$ cat src/rtl/control_sequencer.sv
// Hardwired control unit: sequences fetch (T0-T2) and execute (T3-T6) for the datapath,
// decoding the instruction register it presents back and driving every control strobe.
module control_sequencer #(
    parameter int unsigned NREGS = 16,
    parameter int unsigned OPW   = 5
) (
    input  logic             Clock,
    input  logic             Clear,
    input  logic [31:0]      IR,
    output logic             Run,
    output logic             PCout,
    output logic             MARin,
    output logic             IncPC,
    output logic             PCin,
    output logic             Read,
    output logic             MDRin,
    output logic             MDRout,
    output logic             IRin,
    output logic             Yin,
    output logic             Zin,
    output logic             Zlowout,
    output logic             Zhighout,
    output logic             HIin,
    output logic             LOin,
    output logic             Cout,
    output logic [NREGS-1:0] R_in,
    output logic [NREGS-1:0] R_out,
    output logic [OPW-1:0]   opcode
);

    typedef enum logic [3:0] {
        StReset,
        StT0,
        StT1,
        StT2,
        StT3,
        StT4,
        StT5,
        StT6,
        StHalted
    } state_e;

    typedef enum logic [2:0] {
        ClsAlu,
        ClsImm,
        ClsMulDiv,
        ClsUnary,
        ClsHalt,
        ClsNop
    } cls_e;

    state_e state_q, state_d;
    cls_e   cls;

    logic [4:0] op;
    logic [3:0] ra, rb, rc;
    logic       unused_ir;

    assign op        = IR[31:27];
    assign ra        = IR[26:23];
    assign rb        = IR[22:19];
    assign rc        = IR[18:15];
    assign unused_ir = ^IR[14:0];

    function automatic logic [NREGS-1:0] sel(input logic [3:0] idx);
        sel = NREGS'(1) << idx;
    endfunction

    // Only meaningful from T3 onward, once the datapath has loaded IR.
    always_comb begin
        cls = ClsNop;
        case (op)
            5'b00011, 5'b00100, 5'b00101, 5'b00110,
            5'b00111, 5'b01000, 5'b01001, 5'b01010: cls = ClsAlu;
            5'b01100, 5'b01101, 5'b01110:           cls = ClsImm;
            5'b01111, 5'b10000:                     cls = ClsMulDiv;
            5'b10001, 5'b10010:                     cls = ClsUnary;
            5'b11011:                               cls = ClsHalt;
            default:                                cls = ClsNop;
        endcase
    end

    always_comb begin
        state_d = state_q;
        unique case (state_q)
            StReset:  state_d = StT0;
            StT0:     state_d = StT1;
            StT1:     state_d = StT2;
            StT2:     state_d = StT3;
            StT3: begin
                case (cls)
                    ClsHalt: state_d = StHalted;
                    ClsNop:  state_d = StT0;
                    default: state_d = StT4;
                endcase
            end
            StT4:     state_d = (cls == ClsUnary) ? StT0 : StT5;
            StT5:     state_d = (cls == ClsMulDiv) ? StT6 : StT0;
            StT6:     state_d = StT0;
            StHalted: state_d = StHalted;
            default:  state_d = StReset;
        endcase
    end

    always_ff @(posedge Clock) begin
        if (Clear) begin
            state_q <= StReset;
        end else begin
            state_q <= state_d;
        end
    end

    // Moore decode of state plus IR; exactly one bus driver per state at most.
    always_comb begin
        Run      = 1'b0;
        PCout    = 1'b0;
        MARin    = 1'b0;
        IncPC    = 1'b0;
        PCin     = 1'b0;
        Read     = 1'b0;
        MDRin    = 1'b0;
        MDRout   = 1'b0;
        IRin     = 1'b0;
        Yin      = 1'b0;
        Zin      = 1'b0;
        Zlowout  = 1'b0;
        Zhighout = 1'b0;
        HIin     = 1'b0;
        LOin     = 1'b0;
        Cout     = 1'b0;
        R_in     = '0;
        R_out    = '0;
        opcode   = '0;
        unique case (state_q)
            StReset, StHalted: ;
            StT0: begin
                Run   = 1'b1;
                PCout = 1'b1;
                MARin = 1'b1;
                IncPC = 1'b1;
                PCin  = 1'b1;
            end
            StT1: begin
                Run   = 1'b1;
                Read  = 1'b1;
                MDRin = 1'b1;
            end
            StT2: begin
                Run    = 1'b1;
                MDRout = 1'b1;
                IRin   = 1'b1;
            end
            StT3: begin
                Run = 1'b1;
                case (cls)
                    ClsAlu, ClsImm: begin
                        R_out = sel(rb);
                        Yin   = 1'b1;
                    end
                    ClsMulDiv: begin
                        R_out = sel(ra);
                        Yin   = 1'b1;
                    end
                    ClsUnary: begin
                        R_out  = sel(rb);
                        Zin    = 1'b1;
                        opcode = OPW'(op);
                    end
                    default: ;
                endcase
            end
            StT4: begin
                Run = 1'b1;
                case (cls)
                    ClsAlu: begin
                        R_out  = sel(rc);
                        Zin    = 1'b1;
                        opcode = OPW'(op);
                    end
                    ClsImm: begin
                        Cout   = 1'b1;
                        Zin    = 1'b1;
                        opcode = OPW'(op);
                    end
                    ClsMulDiv: begin
                        R_out  = sel(rb);
                        Zin    = 1'b1;
                        opcode = OPW'(op);
                    end
                    ClsUnary: begin
                        Zlowout = 1'b1;
                        R_in    = sel(ra);
                    end
                    default: ;
                endcase
            end
            StT5: begin
                Run     = 1'b1;
                Zlowout = 1'b1;
                if (cls == ClsMulDiv) begin
                    LOin = 1'b1;
                end else begin
                    R_in = sel(ra);
                end
            end
            StT6: begin
                Run      = 1'b1;
                Zhighout = 1'b1;
                HIin     = 1'b1;
            end
            default: ;
        endcase
    end

endmodule
$ cat config.mk
export PLATFORM = ihp-sg13g2
export DESIGN_NAME = control_sequencer
export DESIGN_NICKNAME = d
export VERILOG_FILES = /design/src/rtl/control_sequencer.sv
export SDC_FILE = /design/constraint.sdc
export NUM_CORES = 1
export LEC_CHECK = 0
export BUFFER_PORTS_ARGS = -buffer_cell sg13g2_buf_2
export CAP_MARGIN = 30
export CORE_ASPECT_RATIO = 0.6
export CORE_MARGIN = 20
export CORE_UTILIZATION = 42
export CTS_CLUSTER_DIAMETER = 120
export DETAILED_ROUTE_END_ITERATION = 16
export HOLD_SLACK_MARGIN = 0.15
export PLACE_DENSITY = 0.81
export SYNTH_ARGS = -nofsm -noshare
export SYNTH_HDL_FRONTEND = slang
export SYNTH_SLANG_ARGS = --single-unit
$ cat constraint.sdc
create_clock -name Clock -period 1 [get_ports Clock]
set_clock_uncertainty 0.05 [all_clocks]
set_input_delay 0.05 -clock Clock [delete_from_list [all_inputs] [get_ports Clock]]
set_output_delay 0.05 -clock Clock [all_outputs]
set_load 0.005 [all_outputs]
$ cat ihp-sg13g2_excerpts/config.mk
# Some lines of ihp-sg13g2/config.mk
# The design's config.mk overrides what is set with ?=.
export DONT_USE_CELLS += \
sg13g2_lgcp_1 \
sg13g2_sighold \
sg13g2_slgcp_1 \
sg13g2_dfrbp_2
export IO_PLACER_V ?= Metal2
export IO_PLACER_H ?= Metal3
export CORE_MARGIN ?= 17.5
export PLACE_DENSITY ?= 0.65
export MIN_ROUTING_LAYER    ?= Metal2
export MAX_ROUTING_LAYER    ?= Metal5
$ cat ihp-sg13g2_excerpts/tech.lef
# Some lines of ihp-sg13g2/lef/sg13g2_tech.lef
LAYER Metal1
  TYPE ROUTING ;
  DIRECTION HORIZONTAL ;
  PITCH 0.42 ;
  WIDTH 0.16 ;
END Metal1
LAYER Metal2
  TYPE ROUTING ;
  DIRECTION VERTICAL ;
  PITCH 0.48 ;
  WIDTH 0.20 ;
END Metal2
LAYER Metal3
  TYPE ROUTING ;
  DIRECTION HORIZONTAL ;
  PITCH 0.42 ;
  WIDTH 0.20 ;
END Metal3
LAYER Metal4
  TYPE ROUTING ;
  DIRECTION VERTICAL ;
  PITCH 0.48 ;
  WIDTH 0.20 ;
END Metal4
LAYER Metal5
  TYPE ROUTING ;
  DIRECTION HORIZONTAL ;
  PITCH 0.42 ;
  WIDTH 0.20 ;
END Metal5
# Some lines of ihp-sg13g2/lef/sg13g2_stdcell.lef
SITE CoreSite
  CLASS CORE ;
  SIZE 0.48 BY 3.78 ;
END CoreSite
$ cat ihp-sg13g2_excerpts/setRC.tcl
# Some lines of ihp-sg13g2/setRC.tcl
# kohm/um and pF/um, for estimates until the routed wires are extracted.
set_layer_rc -layer Metal2 -resistance 2.53519E-03 -capacitance 1.69121E-04
set_layer_rc -layer Metal3 -resistance 1.54329E-03 -capacitance 1.82832E-04
set_layer_rc -layer Metal4 -resistance 6.31424E-04 -capacitance 1.66454E-04
set_layer_rc -layer Metal5 -resistance 6.84051E-04 -capacitance 8.57431E-05
set_wire_rc -signal -resistance 2.07259E-03 -capacitance 1.73072E-04
set_wire_rc -clock -resistance 2.48603E-03 -capacitance 1.44812E-04
$ cat ihp-sg13g2_excerpts/cells.lib
/* Excerpt of the cell library that the flow read, with its values unchanged. Cells: for some kinds
   of gate, the type with the most instances after synthesis of run 1. It also covers part of the
   worst setup path after synthesis of run 1. Delay tables are given for some arcs of that path, cut
   to the rows and columns near its slews and loads. The other tables are samples, cut to their
   first index points. Other cells, attributes and tables are omitted. */
/* ihp-sg13g2/lib/sg13g2_stdcell_typ_1p20V_25C.lib */
library (sg13g2_stdcell_typ_1p20V_25C) {
  delay_model : table_lookup;
  capacitive_load_unit (1,pf);
  leakage_power_unit : "1pW";
  time_unit : "1ns";
  voltage_unit : "1V";
  input_threshold_pct_fall : 50;
  input_threshold_pct_rise : 50;
  nom_temperature : 25;
  nom_voltage : 1.2;
  output_threshold_pct_fall : 50;
  output_threshold_pct_rise : 50;
  slew_lower_threshold_pct_fall : 20;
  slew_lower_threshold_pct_rise : 20;
  slew_upper_threshold_pct_fall : 80;
  slew_upper_threshold_pct_rise : 80;
  operating_conditions (sg13g2_stdcell_typ_1p20V_25C) {
    process : 1;
    temperature : 25;
    voltage : 1.2;
  }
  power_lut_template (POWER_7x7ds1) {
    variable_1 : input_transition_time;
    variable_2 : total_output_net_capacitance;
  }
  lu_table_template (TIMING_DELAY_7x7ds1) {
    variable_1 : input_net_transition;
    variable_2 : total_output_net_capacitance;
  }
  cell (sg13g2_buf_1) {
    area : 7.2576;
    cell_leakage_power : 110.317;
    pin (X) {
      direction : "output";
      function : "A";
      max_capacitance : 0.3;
    }
    pin (A) {
      direction : "input";
      capacitance : 0.00226339;
      rise_capacitance : 0.00229273;
      fall_capacitance : 0.00223405;
    }
  }
  cell (sg13g2_dfrbpq_1) {
    area : 48.9888;
    pin (Q) {
      direction : "output";
      function : "IQ";
      max_capacitance : 0.3;
      timing () {
        related_pin : "CLK";
        timing_sense : non_unate;
        timing_type : rising_edge;
        cell_rise (TIMING_DELAY_7x7ds1) {
          index_1 ("0.0186, 0.0966");
          index_2 ("0.001, 0.0234");
          values ( \
            "0.156312, 0.221556", \
            "0.193883, 0.259702" \
          );
        }
      }
    }
    pin (CLK) {
      direction : "input";
      capacitance : 0.00276968;
      rise_capacitance : 0.00296935;
      fall_capacitance : 0.00253673;
    }
    pin (D) {
      direction : "input";
      capacitance : 0.00141962;
      rise_capacitance : 0.00140953;
      fall_capacitance : 0.00142972;
    }
    pin (RESET_B) {
      direction : "input";
      capacitance : 0.00508666;
      rise_capacitance : 0.00509659;
      fall_capacitance : 0.00507838;
    }
    ff (IQ,IQN) {
      clear : "RESET_B'";
      clocked_on : "CLK";
      next_state : "D";
    }
  }
  cell (sg13g2_nand3_1) {
    area : 9.072;
    cell_leakage_power : 87.1848;
    pin (Y) {
      direction : "output";
      function : "!(A*B*C)";
      max_capacitance : 0.3;
    }
    pin (A) {
      direction : "input";
      capacitance : 0.00287977;
      rise_capacitance : 0.00291574;
      fall_capacitance : 0.0028438;
    }
    pin (B) {
      direction : "input";
      capacitance : 0.00300949;
      rise_capacitance : 0.00311491;
      fall_capacitance : 0.00290407;
    }
    pin (C) {
      direction : "input";
      capacitance : 0.00297917;
      rise_capacitance : 0.00310025;
      fall_capacitance : 0.00285809;
    }
  }
  cell (sg13g2_nand3b_1) {
    area : 12.7008;
    pin (Y) {
      direction : "output";
      function : "!(!A_N*B*C)";
      max_capacitance : 0.3;
      timing () {
        related_pin : "C";
        timing_sense : negative_unate;
        timing_type : combinational;
        cell_fall (TIMING_DELAY_7x7ds1) {
          index_1 ("0.0186, 0.0966, 0.174");
          index_2 ("0.001, 0.0234, 0.039");
          values ( \
            "0.0602347, 0.196311, 0.289526", \
            "0.0852217, 0.226951, 0.320666", \
            "0.10193, 0.253028, 0.347963" \
          );
        }
      }
    }
    pin (A_N) {
      direction : "input";
      capacitance : 0.00222256;
      rise_capacitance : 0.00225252;
      fall_capacitance : 0.00219259;
    }
    pin (B) {
      direction : "input";
      capacitance : 0.00297309;
      rise_capacitance : 0.00307879;
      fall_capacitance : 0.00286738;
    }
    pin (C) {
      direction : "input";
      capacitance : 0.00298984;
      rise_capacitance : 0.00311115;
      fall_capacitance : 0.00286853;
    }
  }
  cell (sg13g2_nand4_1) {
    area : 10.8864;
    pin (Y) {
      direction : "output";
      function : "!(A*B*C*D)";
      max_capacitance : 0.3;
      timing () {
        related_pin : "C";
        timing_sense : negative_unate;
        timing_type : combinational;
        cell_fall (TIMING_DELAY_7x7ds1) {
          index_1 ("0.0966, 0.174, 0.3294, 0.6408");
          index_2 ("0.001, 0.0234, 0.039");
          values ( \
            "0.10484, 0.287102, 0.410026", \
            "0.122763, 0.31317, 0.436788", \
            "0.149237, 0.359991, 0.487556", \
            "0.184844, 0.43981, 0.57861" \
          );
        }
      }
    }
    pin (A) {
      direction : "input";
      capacitance : 0.00287103;
      rise_capacitance : 0.00290247;
      fall_capacitance : 0.00283958;
    }
    pin (B) {
      direction : "input";
      capacitance : 0.00301034;
      rise_capacitance : 0.00310698;
      fall_capacitance : 0.00291369;
    }
    pin (C) {
      direction : "input";
      capacitance : 0.00302907;
      rise_capacitance : 0.00313842;
      fall_capacitance : 0.00291972;
    }
    pin (D) {
      direction : "input";
      capacitance : 0.00299934;
      rise_capacitance : 0.00312127;
      fall_capacitance : 0.00287742;
    }
  }
  cell (sg13g2_nor2_1) {
    area : 7.2576;
    cell_leakage_power : 82.9235;
    pin (Y) {
      direction : "output";
      function : "!(A+B)";
      max_capacitance : 0.3;
      timing () {
        related_pin : "B";
        timing_sense : negative_unate;
        timing_type : combinational;
        cell_rise (TIMING_DELAY_7x7ds1) {
          index_1 ("0.0966, 0.174, 0.3294");
          index_2 ("0.001, 0.0234");
          values ( \
            "0.0583183, 0.203188", \
            "0.0706742, 0.236449", \
            "0.0875366, 0.294866" \
          );
        }
      }
      internal_power () {
        related_pin : "B";
        rise_power (POWER_7x7ds1) {
          index_1 ("0.0186, 0.0966");
          index_2 ("0.001, 0.0234, 0.039");
          values ( \
            "0.00214703, 0.00254861, 0.00255102", \
            "0.00206685, 0.00230515, 0.00233929" \
          );
        }
      }
    }
    pin (A) {
      direction : "input";
      capacitance : 0.00304068;
      rise_capacitance : 0.00301218;
      fall_capacitance : 0.00306918;
    }
    pin (B) {
      direction : "input";
      capacitance : 0.00291906;
      rise_capacitance : 0.00299277;
      fall_capacitance : 0.00284534;
    }
  }
  cell (sg13g2_nor2b_2) {
    area : 12.7008;
    pin (Y) {
      direction : "output";
      function : "!(A+!B_N)";
      max_capacitance : 0.6;
      timing () {
        related_pin : "B_N";
        timing_sense : positive_unate;
        timing_type : combinational;
        cell_rise (TIMING_DELAY_7x7ds1) {
          index_1 ("0.0186, 0.0966");
          index_2 ("0.001, 0.0468");
          values ( \
            "0.0785573, 0.213982", \
            "0.116584, 0.252127" \
          );
        }
      }
    }
    pin (A) {
      direction : "input";
      capacitance : 0.00567165;
      rise_capacitance : 0.00582798;
      fall_capacitance : 0.00551533;
    }
    pin (B_N) {
      direction : "input";
      capacitance : 0.00268047;
      rise_capacitance : 0.00272502;
      fall_capacitance : 0.00263592;
    }
  }
  cell (sg13g2_o21ai_1) {
    area : 9.072;
    cell_leakage_power : 126.64;
    pin (Y) {
      direction : "output";
      function : "!((A1+A2)*B1)";
      max_capacitance : 0.3;
      timing () {
        related_pin : "A2";
        timing_sense : negative_unate;
        timing_type : combinational;
        cell_rise (TIMING_DELAY_7x7ds1) {
          index_1 ("0.0966, 0.174");
          index_2 ("0.001, 0.0234, 0.039");
          values ( \
            "0.0878974, 0.251992, 0.359716", \
            "0.108542, 0.286795, 0.394957" \
          );
        }
      }
      internal_power () {
        related_pin : "B1";
        rise_power (POWER_7x7ds1) {
          index_1 ("0.0186, 0.0966, 0.174");
          index_2 ("0.001, 0.0234");
          values ( \
            "0.00172614, 0.00224959", \
            "0.00156982, 0.00200902", \
            "0.00172095, 0.00186158" \
          );
        }
      }
    }
    pin (A1) {
      direction : "input";
      capacitance : 0.00337155;
      rise_capacitance : 0.00346418;
      fall_capacitance : 0.00327892;
    }
    pin (A2) {
      direction : "input";
      capacitance : 0.0033406;
      rise_capacitance : 0.00352754;
      fall_capacitance : 0.00315366;
    }
    pin (B1) {
      direction : "input";
      capacitance : 0.00320963;
      rise_capacitance : 0.00329962;
      fall_capacitance : 0.00311964;
    }
  }
}
# Cells and area after synthesis of run 1, for the excerpt's cell types

Cells by type:

| cell type        | number | total area (um2) |
|---|---|---|
| nor2_1           | 52     | 377.4 |
| o21ai_1          | 37     | 335.7 |
| nand3_1          | 20     | 181.4 |
| buf_1            | 18     | 130.6 |
| nand3b_1         | 7      | 88.9 |
| dfrbpq_1         | 4      | 196.0 |
| nor2b_2          | 1      | 12.7 |
| nand4_1          | 1      | 10.9 |
| other types (25) | 140    | 1,425.5 |
| all cells        | 280    | 2,759.1 |

# Cell delays on the worst setup path before layout of run 1

Ideal clock, no wire load.

Path kind: reg2out
Launch clock arrival: 0.0000 ns

Arc by arc:

| cell type | pins   | edge in and out | slew at the input (ns) | output load (pF) | cell delay (ns) |
|---|---|---|---|---|---|
| dfrbpq_1  | CLK->Q | rise->rise      | 0.0000                 | 0.0170           | 0.1938 |
| nor2b_2   | B_N->Y | rise->rise      | 0.0784                 | 0.0141           | 0.1465 |
| nand3b_1  | C->Y   | rise->fall      | 0.0843                 | 0.0115           | 0.1474 |
| o21ai_1   | A2->Y  | fall->rise      | 0.1274                 | 0.0172           | 0.2192 |
| nand4_1   | C->Y   | rise->fall      | 0.2103                 | 0.0114           | 0.2194 |
| nor2_1    | B->Y   | fall->rise      | 0.1718                 | 0.0050           | 0.0998 |

Arrival time: 1.0260 ns
Data required time: 0.9000 ns
Path slack: -0.1260 ns

==> results of run 1 <==
cells in the mapped netlist:
cell              n  area share, %
sg13g2_buf_4      2            1.1
sg13g2_or2_1      7            2.3
sg13g2_nand3b_1   7            3.2
sg13g2_nor3_1    15            4.9
sg13g2_mux2_1     1           0.66
sg13g2_dfrbpq_1   4            7.1
sg13g2_nor4_1     5            2.0
sg13g2_buf_1     18            4.7
sg13g2_tiehi      1           0.26
sg13g2_a21o_1    16            7.4
sg13g2_nor2b_1    6            2.0
sg13g2_nand2b_1  15            4.9
sg13g2_nand2_1    6            1.6
sg13g2_nor2_2     1           0.39
sg13g2_inv_2      1           0.26
sg13g2_o21ai_1   37             12
sg13g2_and3_2     1           0.46
sg13g2_nand2b_2   1           0.53
sg13g2_and2_1    10            3.3
sg13g2_a22oi_1   16            6.3
sg13g2_or4_1      3            1.6
sg13g2_xnor2_1    3            1.6
sg13g2_nor3_2     1           0.59
sg13g2_or3_1      1           0.46
sg13g2_a21oi_1    9            3.0
sg13g2_nor2_1    52             14
sg13g2_and3_1     5            2.3
sg13g2_buf_2      4            1.3
sg13g2_nand3_1   20            6.6
sg13g2_nand4_1    1           0.39
sg13g2_buf_8      1           0.85
sg13g2_inv_1      9            1.8
sg13g2_nor2b_2    1           0.46
cells by family (layout without fill, tap and decap cells):
family	count (synthesis)	count (layout)
other	1	4
AO/OA/AOI/OAI	78	78
AND/OR/NAND/NOR	158	158
buffers and inverters	35	176
XOR/XNOR	3	3
flip-flops	4	4
multiplexers	1	1
worst register-to-register path, stage delays in order (launching register included):
cell and delay (ps):
sg13g2_dfrbpq_2 180, sg13g2_nor2b_2 100, sg13g2_buf_2 90, sg13g2_buf_2 80, sg13g2_nand2_2 90, sg13g2_nor3_1 160
sg13g2_nor3_1 70, sg13g2_a21oi_1 80
where the power goes:
| group | total (mW) | switching (mW) | internal, mW |
|---|---|---|---|
| combinational | 0.460 | 0.255 | 0.205 |
| clock | 0.175 | 0.0547 | 0.120 |
| sequential | 0.246 | 0.00831 | 0.238 |
path summary, 6_finish.rpt:
path / start / to / slack [ps] / depth (start not counted)
setup / recovery: state_q[2]$_SDFF_PP0_ / R_in[4] / -290 / 7
hold / removal: IR[30] / state_q[3]$_SDFF_PP0_ / 280 / 6
setup reg to reg: state_q[2]$_SDFF_PP0_ / state_q[2]$_SDFF_PP0_ / -30 / 7
hold reg to reg: state_q[3]$_SDFF_PP0_ / state_q[0]$_SDFF_PP0_ / 370 / 2
area by class of cell:
type                            count  area share [%]
Multi-Input combinational cell    240            56.8
Timing Repair Buffer              162            35.2
Sequential cell                     4            4.72
Inverter                           10            1.33
Clock buffer                        4            1.20
Tie cell                            4           0.687
routing by layer:
metal / part of all wire (%) / global-route usage [%] / wire length [um] / vias to the layer above
Metal5: 0 / 0 / 0 / -
Metal4: 5.8 / 0 / 596 / 0
Metal3: 49 / 15.3 / 5060 / 125
Metal2: 45 / 20.9 / 4650 / 1132
Metal1: - / - / - / 1259
repair_timing:
item,4_1_cts,5_1_grt
setup buffers,6,10
endpoints found under the setup margin,47,51
pin swaps,7,8
endpoints found under the hold margin,4,0
hold buffers,1,0
gates resized for setup,26,18
==> impl_results.html, run 1 <==
<table>
<tr><th>Metric</th><th>Value</th></tr>
<tr><th colspan="2">Logic synthesis</th></tr>
<tr><td>Area of the mapped netlist</td><td>2760 um2</td></tr>
<tr><td>Area fraction in compound gates after synthesis</td><td>28.8%</td></tr>
<tr><td>Main combinational cell family by area after synthesis</td><td>simple AND/OR/NAND/NOR gates</td></tr>
<tr><td>Unique masters post-synth</td><td>33</td></tr>
<tr><td>Fraction of synthesized area in multiplexers</td><td>less than 1%</td></tr>
<tr><td>Proportion of synthesized chip area in sequential cells</td><td>7.10%</td></tr>
<tr><td>Number of warnings issued by yosys</td><td>1</td></tr>
<tr><td>Post-synthesis register bit count</td><td>4</td></tr>
<tr><td>Fraction of synthesized cell area in xor and xnor cells</td><td>1.58%</td></tr>
<tr><td>Post-synthesis simple-gate area fraction</td><td>51.6%</td></tr>
<tr><td>Mean area per synthesized cell</td><td>about 10 um2</td></tr>
<tr><td>Gate count of the mapped netlist</td><td>280</td></tr>
<tr><th colspan="2">Global routing</th></tr>
<tr><td>Via count of the first global-routing pass</td><td>2,434</td></tr>
<tr><td>Leftover overflow at the end of global routing</td><td>0</td></tr>
<tr><td>Number of antenna violations at the first check in global routing</td><td>0</td></tr>
<tr><td>Pin count of the biggest net entering global routing</td><td>9</td></tr>
<tr><td>Overall global routing resource usage</td><td>8.87%</td></tr>
<tr><td>Global-route wire length before repair</td><td>15,600 um</td></tr>
<tr><th colspan="2">Timing</th></tr>
<tr><td>Final number of hold-violating endpoints</td><td>0</td></tr>
<tr><td>Final critical-path required period</td><td>1290 ps</td></tr>
<tr><td>Transition time at the pin with the least slew margin</td><td>330 ps</td></tr>
<tr><td>Final-layout worst hold slack</td><td>281 ps</td></tr>
<tr><td>Relative slew margins</td><td>~87%</td></tr>
<tr><td>Count of final setup violators</td><td>42</td></tr>
<tr><td>Maximum clock frequency</td><td>0.777 GHz</td></tr>
<tr><td>Worst path setup slack after routing</td><td>-287 ps</td></tr>
<tr><td>Final period util</td><td>129%</td></tr>
<tr><td>RSZ-0062 raised after global routing</td><td>yes</td></tr>
<tr><td>Max-slew violations</td><td>0</td></tr>
<tr><td>Final total negative setup slack</td><td>-8430 ps</td></tr>
<tr><td>Number of max-fanout violations in the final report</td><td>0</td></tr>
<tr><th colspan="2">CTS</th></tr>
<tr><td>Clock latency on the worst-skew pair</td><td>160 ps</td></tr>
<tr><td>Post-CTS clock slew at the launch and capture registers of the worst setup and hold paths</td><td>~30 ps</td></tr>
<tr><td>Clock Tree Root</td><td>sg13g2_buf_4</td></tr>
<tr><td>Clock buffers created by TritonCTS</td><td>3</td></tr>
<tr><td>Count of clock tree sinks</td><td>4</td></tr>
<tr><td>Clock tree from TritonCTS</td><td>built</td></tr>
<tr><td>Maximum root-to-sink buffer count</td><td>2</td></tr>
<tr><td>Number of levels the H-tree was split into</td><td>1</td></tr>
<tr><th colspan="2">Final layout</th></tr>
<tr><td>Max FFs per register</td><td>4</td></tr>
<tr><td>Core Util, Final</td><td>71.6%</td></tr>
<tr><td>Most common library cell in the layout ignoring fill and taps</td><td>sg13g2_buf_2</td></tr>
<tr><td>Register area</td><td>200 um2</td></tr>
<tr><td>Number of nets in the layout</td><td>~460</td></tr>
<tr><td>Number of antenna repair diodes</td><td>0</td></tr>
<tr><td>Top library cells by usage in the layout, fill and taps aside</td><td>sg13g2_buf_2, sg13g2_buf_1, sg13g2_nor2_1, sg13g2_o21ai_1, sg13g2_nand3_1</td></tr>
<tr><td>Area of combinational cells with multiple inputs</td><td>2400 um2</td></tr>
<tr><td>Total non-filler cell area in the finished layout</td><td>4230 um2</td></tr>
<tr><td>Largest Register</td><td>state_q</td></tr>
<tr><td># fillers</td><td>~340</td></tr>
<tr><td>Largest registers</td><td>state_q: 4 flops</td></tr>
<tr><td>Count of non-filler cells in the finished layout</td><td>between 400 and 500</td></tr>
<tr><td>Ratio of cells with drive above 1 in the final layout</td><td>32.3%</td></tr>
<tr><td>Area growth, synth to finish</td><td>53.2%</td></tr>
<tr><th colspan="2">Floorplan</th></tr>
<tr><td>I/O Pins</td><td>between 80 and 90</td></tr>
<tr><td>Starting utilization of the core area</td><td>46.7%</td></tr>
<tr><td>Number of placement rows</td><td>15</td></tr>
<tr><td>Area of the die</td><td>roughly 15,000 um2</td></tr>
<tr><td>Die Y</td><td>around 100 um</td></tr>
<tr><td>Number of tap cells added at floorplan</td><td>0</td></tr>
<tr><td>Core region area</td><td>roughly 5900 um2</td></tr>
<tr><td>Die width</td><td>145 um</td></tr>
<tr><th colspan="2">Place</th></tr>
<tr><td>Pre-CTS setup slack</td><td>-178 ps</td></tr>
<tr><td>Port bufs</td><td>between 70 and 80</td></tr>
<tr><td>GPL Wtd Cong</td><td>approximately 0.62</td></tr>
<tr><td>Placed Cells incl. Taps</td><td>slightly above 400</td></tr>
<tr><td>HPWL after detailed placement</td><td>just over 8000 um</td></tr>
<tr><td>Dpl cell area</td><td>approximately 3800 um2</td></tr>
<tr><th colspan="2">Min path</th></tr>
<tr><td>Path category of the worst min-delay check</td><td>in -&gt; reg</td></tr>
<tr><th colspan="2">Routing</th></tr>
<tr><td>First DRT Iteration DRCs</td><td>274</td></tr>
<tr><td>Count of TritonRoute iterations in the first routing pass</td><td>4</td></tr>
<tr><td>Remaining antenna violation count after routing</td><td>0</td></tr>
<tr><td>Detailed-route wire length</td><td>10,300 um</td></tr>
<tr><td>Vias</td><td>2,516</td></tr>
<tr><td>Routed length per placed instance</td><td>24.3 um</td></tr>
<tr><td>Vias per inst</td><td>around 5.9</td></tr>
<tr><td>Number of DRC violations after detailed routing</td><td>0</td></tr>
<tr><th colspan="2">Setup path</th></tr>
<tr><td>Buffering stage count on the worst path with inverters included</td><td>2</td></tr>
<tr><td>Crit path required time</td><td>900 ps</td></tr>
<tr><td>Crit path kind</td><td>reg -&gt; out</td></tr>
<tr><td>Delay contributed by the slowest stage of the critical path</td><td>around 190 ps</td></tr>
<tr><td>Kind of start point of the critical path</td><td>register</td></tr>
<tr><td>Cells along the critical path</td><td>nor2b_2 -&gt; nand3b_1 -&gt; o21ai_1 -&gt; buf_2 -&gt; nand3b_1 -&gt; nor2_1 -&gt; buf_2</td></tr>
<tr><td>Critical path's slowest cell</td><td>sg13g2_nand3b_1</td></tr>
<tr><td>Kind of cell adding the most delay to the critical path</td><td>simple AND/OR/NAND/NOR gates</td></tr>
<tr><td>Critical Path Sink Type</td><td>primary output</td></tr>
<tr><td>Critical path fanouts, max</td><td>5</td></tr>
<tr><td>Data arrival time of the worst path</td><td>1190 ps</td></tr>
<tr><th colspan="2">Power and ir drop</th></tr>
<tr><td>Power density over the cells</td><td>208 nW/um2</td></tr>
<tr><td>Largest voltage drop on the vdd net</td><td>8.86 mV</td></tr>
<tr><td>Static leakage</td><td>around 130 nW</td></tr>
<tr><td>Total power draw</td><td>slightly below 0.9 mW</td></tr>
<tr><th colspan="2">Outcome</th></tr>
<tr><td>Failing checks</td><td>negative setup slack</td></tr>
<tr><td>Status</td><td>complete, but fails checks</td></tr>
<tr><th colspan="2">Run</th></tr>
<tr><td>Max_cap viols</td><td>0</td></tr>
</table>
(Power assumes the default switching activity.)
==> inputs of run 2 (changes only) <==
--- a/config.mk
+++ b/config.mk
@@ -13,7 +13,7 @@
 export CTS_CLUSTER_DIAMETER = 120
 export DETAILED_ROUTE_END_ITERATION = 16
 export HOLD_SLACK_MARGIN = 0.15
-export PLACE_DENSITY = 0.81
+export PLACE_DENSITY = 0.78
 export SYNTH_ARGS = -nofsm -noshare
 export SYNTH_HDL_FRONTEND = slang
 export SYNTH_SLANG_ARGS = --single-unit
==> constraint.sdc (replaced) <==
create_clock -name Clock -period 1.4 [get_ports Clock]
set_clock_uncertainty 0.05 [all_clocks]
set_input_delay 0.07 -clock Clock [delete_from_list [all_inputs] [get_ports Clock]]
set_output_delay 0.07 -clock Clock [all_outputs]
set_load 0.005 [all_outputs]
==> run 2 against run 1 <==
Against the previous run: the run now ends clean; clock power shrank 35%; largest cell class unchanged; sequential share of layout area grew 0.68 points; first-iteration DRC count shrank 58%.
==> impl_results.html, run 2 (synthesis results as in run 1) <==
<table>
<tr><th>Metric</th><th>Value</th></tr>
<tr><th colspan="2">Setup path</th></tr>
<tr><td>Crit path required time</td><td>1280 ps (+380 ps)</td></tr>
<tr><td>Critical path fanouts, max</td><td>6 (+1)</td></tr>
<tr><td>Data arrival time of the worst path</td><td>1230 ps (+40 ps)</td></tr>
<tr><td>Critical Path Sink Type</td><td>primary output</td></tr>
<tr><td>Worst reg2reg startpoint</td><td>state_q[0]$_SDFF_PP0_</td></tr>
<tr><td>Worst-case register-to-register setup slack</td><td>310 ps (+340 ps)</td></tr>
<tr><td>Capture instance of the worst register-to-register path</td><td>state_q[1]$_SDFF_PP0_</td></tr>
<tr><td>Crit path kind</td><td>reg -&gt; out</td></tr>
<tr><td>Depth of the worst register-to-register path</td><td>5 (-2)</td></tr>
<tr><td>Kind of start point of the critical path</td><td>register</td></tr>
<tr><th colspan="2">Place</th></tr>
<tr><td>HPWL after detailed placement</td><td>7410 um (-10%)</td></tr>
<tr><td>Pre-CTS setup slack</td><td>15.4 ps (+194 ps)</td></tr>
<tr><td>Port bufs</td><td>71 (unchanged)</td></tr>
<tr><td>Dpl cell area</td><td>3450 um2 (-9.9%)</td></tr>
<tr><td>GPL Wtd Cong</td><td>0.605 (-2.5%)</td></tr>
<tr><th colspan="2">Global routing</th></tr>
<tr><td>Pin count of the biggest net entering global routing</td><td>9 (unchanged)</td></tr>
<tr><td>Number of antenna violations at the first check in global routing</td><td>0 (unchanged)</td></tr>
<tr><td>Global-route wire length before repair</td><td>14,200 um (-8.9%)</td></tr>
<tr><td>Via count of the first global-routing pass</td><td>2,268 (-6.8%)</td></tr>
<tr><td>Leftover overflow at the end of global routing</td><td>0 (unchanged)</td></tr>
<tr><td>Overall global routing resource usage</td><td>8.08% (-0.79 points)</td></tr>
<tr><th colspan="2">Final layout</th></tr>
<tr><td>Largest registers</td><td>state_q: 4 flops</td></tr>
<tr><td>Ratio of cells with drive above 1 in the final layout</td><td>26.1% (-6.2 points)</td></tr>
<tr><td>Largest Register</td><td>state_q</td></tr>
<tr><td># fillers</td><td>368 (+9.2%)</td></tr>
<tr><td>Number of nets in the layout</td><td>407 (-11%)</td></tr>
<tr><td>Register area</td><td>196 um2 (-1.8%)</td></tr>
<tr><td>Area growth, synth to finish</td><td>31.4%</td></tr>
<tr><td>Max FFs per register</td><td>4 (unchanged)</td></tr>
<tr><td>Most common library cell in the layout ignoring fill and taps</td><td>sg13g2_buf_2</td></tr>
<tr><td>Number of antenna repair diodes</td><td>0 (unchanged)</td></tr>
<tr><td>Total non-filler cell area in the finished layout</td><td>3630 um2 (-14%)</td></tr>
<tr><td>Area of combinational cells with multiple inputs</td><td>2320 um2 (-3.6%)</td></tr>
<tr><td>Top library cells by usage in the layout, fill and taps aside</td><td>sg13g2_buf_2, sg13g2_nor2_1, sg13g2_o21ai_1, sg13g2_buf_1, sg13g2_nand3_1</td></tr>
<tr><th colspan="2">Timing</th></tr>
<tr><td>Final total negative setup slack</td><td>0 ps (+8430 ps)</td></tr>
<tr><td>Final period util</td><td>96.4%</td></tr>
<tr><td>Count of final setup violators</td><td>0 (-100%)</td></tr>
<tr><td>Final critical-path required period</td><td>1350 ps</td></tr>
<tr><td>Final-layout worst hold slack</td><td>240 ps (-41.5 ps)</td></tr>
<tr><td>Transition time at the pin with the least slew margin</td><td>361 ps (+30.4 ps)</td></tr>
<tr><td>Relative slew margins</td><td>85.6% (-1.2 points)</td></tr>
<tr><td>Maximum clock frequency</td><td>0.741 GHz</td></tr>
<tr><td>Max-slew violations</td><td>0 (unchanged)</td></tr>
<tr><td>Worst path setup slack after routing</td><td>50.9 ps (+338 ps)</td></tr>
<tr><td>Number of max-fanout violations in the final report</td><td>0 (unchanged)</td></tr>
<tr><td>Final number of hold-violating endpoints</td><td>0 (unchanged)</td></tr>
<tr><td>RSZ-0062 raised after global routing</td><td>yes</td></tr>
<tr><th colspan="2">CTS</th></tr>
<tr><td>Clock Tree Root</td><td>sg13g2_buf_4</td></tr>
<tr><td>Maximum root-to-sink buffer count</td><td>2 (unchanged)</td></tr>
<tr><td>Clock tree from TritonCTS</td><td>built</td></tr>
<tr><td>Clock buffers created by TritonCTS</td><td>3 (unchanged)</td></tr>
<tr><td>Number of levels the H-tree was split into</td><td>1 (unchanged)</td></tr>
<tr><td>Clock latency on the worst-skew pair</td><td>160 ps (about the same)</td></tr>
<tr><td>Count of clock tree sinks</td><td>4 (unchanged)</td></tr>
<tr><td>Post-CTS clock slew at the launch and capture registers of the worst setup and hold paths</td><td>30 ps (about the same)</td></tr>
<tr><th colspan="2">Floorplan</th></tr>
<tr><td>Core region area</td><td>5910 um2 (unchanged)</td></tr>
<tr><td>Number of placement rows</td><td>15 (unchanged)</td></tr>
<tr><td>Area of the die</td><td>14,900 um2 (unchanged)</td></tr>
<tr><td>I/O Pins</td><td>87 (unchanged)</td></tr>
<tr><td>Die width</td><td>145 um (unchanged)</td></tr>
<tr><td>Starting utilization of the core area</td><td>46.7% (unchanged)</td></tr>
<tr><td>Die Y</td><td>103 um (unchanged)</td></tr>
<tr><td>Number of tap cells added at floorplan</td><td>0 (unchanged)</td></tr>
<tr><th colspan="2">Outcome</th></tr>
<tr><td>Status</td><td>finished, final reports clean</td></tr>
<tr><th colspan="2">Power and ir drop</th></tr>
<tr><td>Power density over the cells</td><td>153 nW/um2 (-27%)</td></tr>
<tr><td>Largest voltage drop on the vdd net</td><td>2.33 mV (-74%)</td></tr>
<tr><td>Static leakage</td><td>155 nW (+23%)</td></tr>
<tr><th colspan="2">Routing</th></tr>
<tr><td>Number of DRC violations after detailed routing</td><td>0 (unchanged)</td></tr>
<tr><td>First DRT Iteration DRCs</td><td>114 (-58%)</td></tr>
<tr><td>Vias per inst</td><td>6.10 (+2.8%)</td></tr>
<tr><td>Remaining antenna violation count after routing</td><td>0 (unchanged)</td></tr>
<tr><td>Routed length per placed instance</td><td>24.5 um (+0.66%)</td></tr>
<tr><td>Count of TritonRoute iterations in the first routing pass</td><td>4 (unchanged)</td></tr>
<tr><td>Vias</td><td>2,263 (-10%)</td></tr>
<tr><td>Detailed-route wire length</td><td>9080 um (-12%)</td></tr>
<tr><th colspan="2">Min path</th></tr>
<tr><td>Path category of the worst min-delay check</td><td>in -&gt; reg</td></tr>
<tr><td>Worst Hold Depth</td><td>5 (-1)</td></tr>
<tr><td>Launch point of the worst hold path</td><td>IR[30]</td></tr>
<tr><td>End of the worst hold path</td><td>state_q[3]$_SDFF_PP0_</td></tr>
<tr><th colspan="2">Run</th></tr>
<tr><td>Max_cap viols</td><td>0 (unchanged)</td></tr>
</table>
[run 2: through the flow]
stage | util, % | power [mW] | std cells
2_1_floorplan | - | 0.336 | 283
3_3_place_gp | 58.3 | 0.420 | 359
3_5_place_dp | 58.3 | 0.427 | 359
4_1_cts | 59.7 | 0.545 | 365
5_1_grt | 61.4 | 0.593 | 371
6_report | 61.4 | 0.553 | 371
[run 2: worst max-delay path, cell delays in order (launching register included)]
cell,delay [ps]
sg13g2_dfrbpq_1,230
sg13g2_buf_1,130
sg13g2_nor2b_2,70
sg13g2_nand2_2,70
sg13g2_o21ai_1,50
sg13g2_buf_2,120
sg13g2_buf_1,80
sg13g2_nand3b_1,140
sg13g2_nor2_1,90
sg13g2_buf_2,100
[run 2: how the worst max path moves through the flow]
| stage | from | end | slack, ps | cells past startpoint |
|---|---|---|---|---|
| global placement | IR[28] | R_out[1] | 90 | 7 |
| finish | state_q[0]$_SDFF_PP0_ | R_in[8] | 50 | 9 |
| detailed placement | IR[27] | R_in[13] | 20 | 8 |
| global route | state_q[2]$_SDFF_PP0_ | R_in[4] | -80 | 7 |
| CTS | state_q[2]$_SDFF_PP0_ | opcode[4] | 6 | 7 |
| floorplan | state_q[2]$_SDFF_PP0_ | R_in[12] | 250 | 5 |
[run 2: cell type report]
type                    count  area share [%]
tie cells                   4           0.800
repair buffers            110            27.2
inverters                  10            1.55
multi-input cells         240            63.8
flip-flops and latches      4            5.40
clock buffers               3            1.20
[run 2: power by group]
part           switching [mW]  total [mW]  internal (mW)
Sequential            0.00953       0.178          0.168
Combinational           0.151       0.261          0.110
Clock                  0.0365       0.114         0.0778
Total                   0.197       0.553          0.357
[run 2: timing repair]
item / in CTS / in global routing
pin swaps: 2 / 11
gates resized for setup: 0 / 13
gates cloned: 0 / 0
setup endpoints to repair: 5 / 34
hold buffers: 1 / 0
endpoints found under the hold margin: 4 / 0
setup buffers: 2 / 6
[run 2: metal layers]
metal | global-route usage [%] | routed length (um) | vias to the layer above
Metal1 | - | - | 1151
Metal3 | 14.9 | 4740 | 73
Metal2 | 17.6 | 4010 | 1037
Metal5 | 0 | 20 | -
Metal4 | 0 | 314 | 2
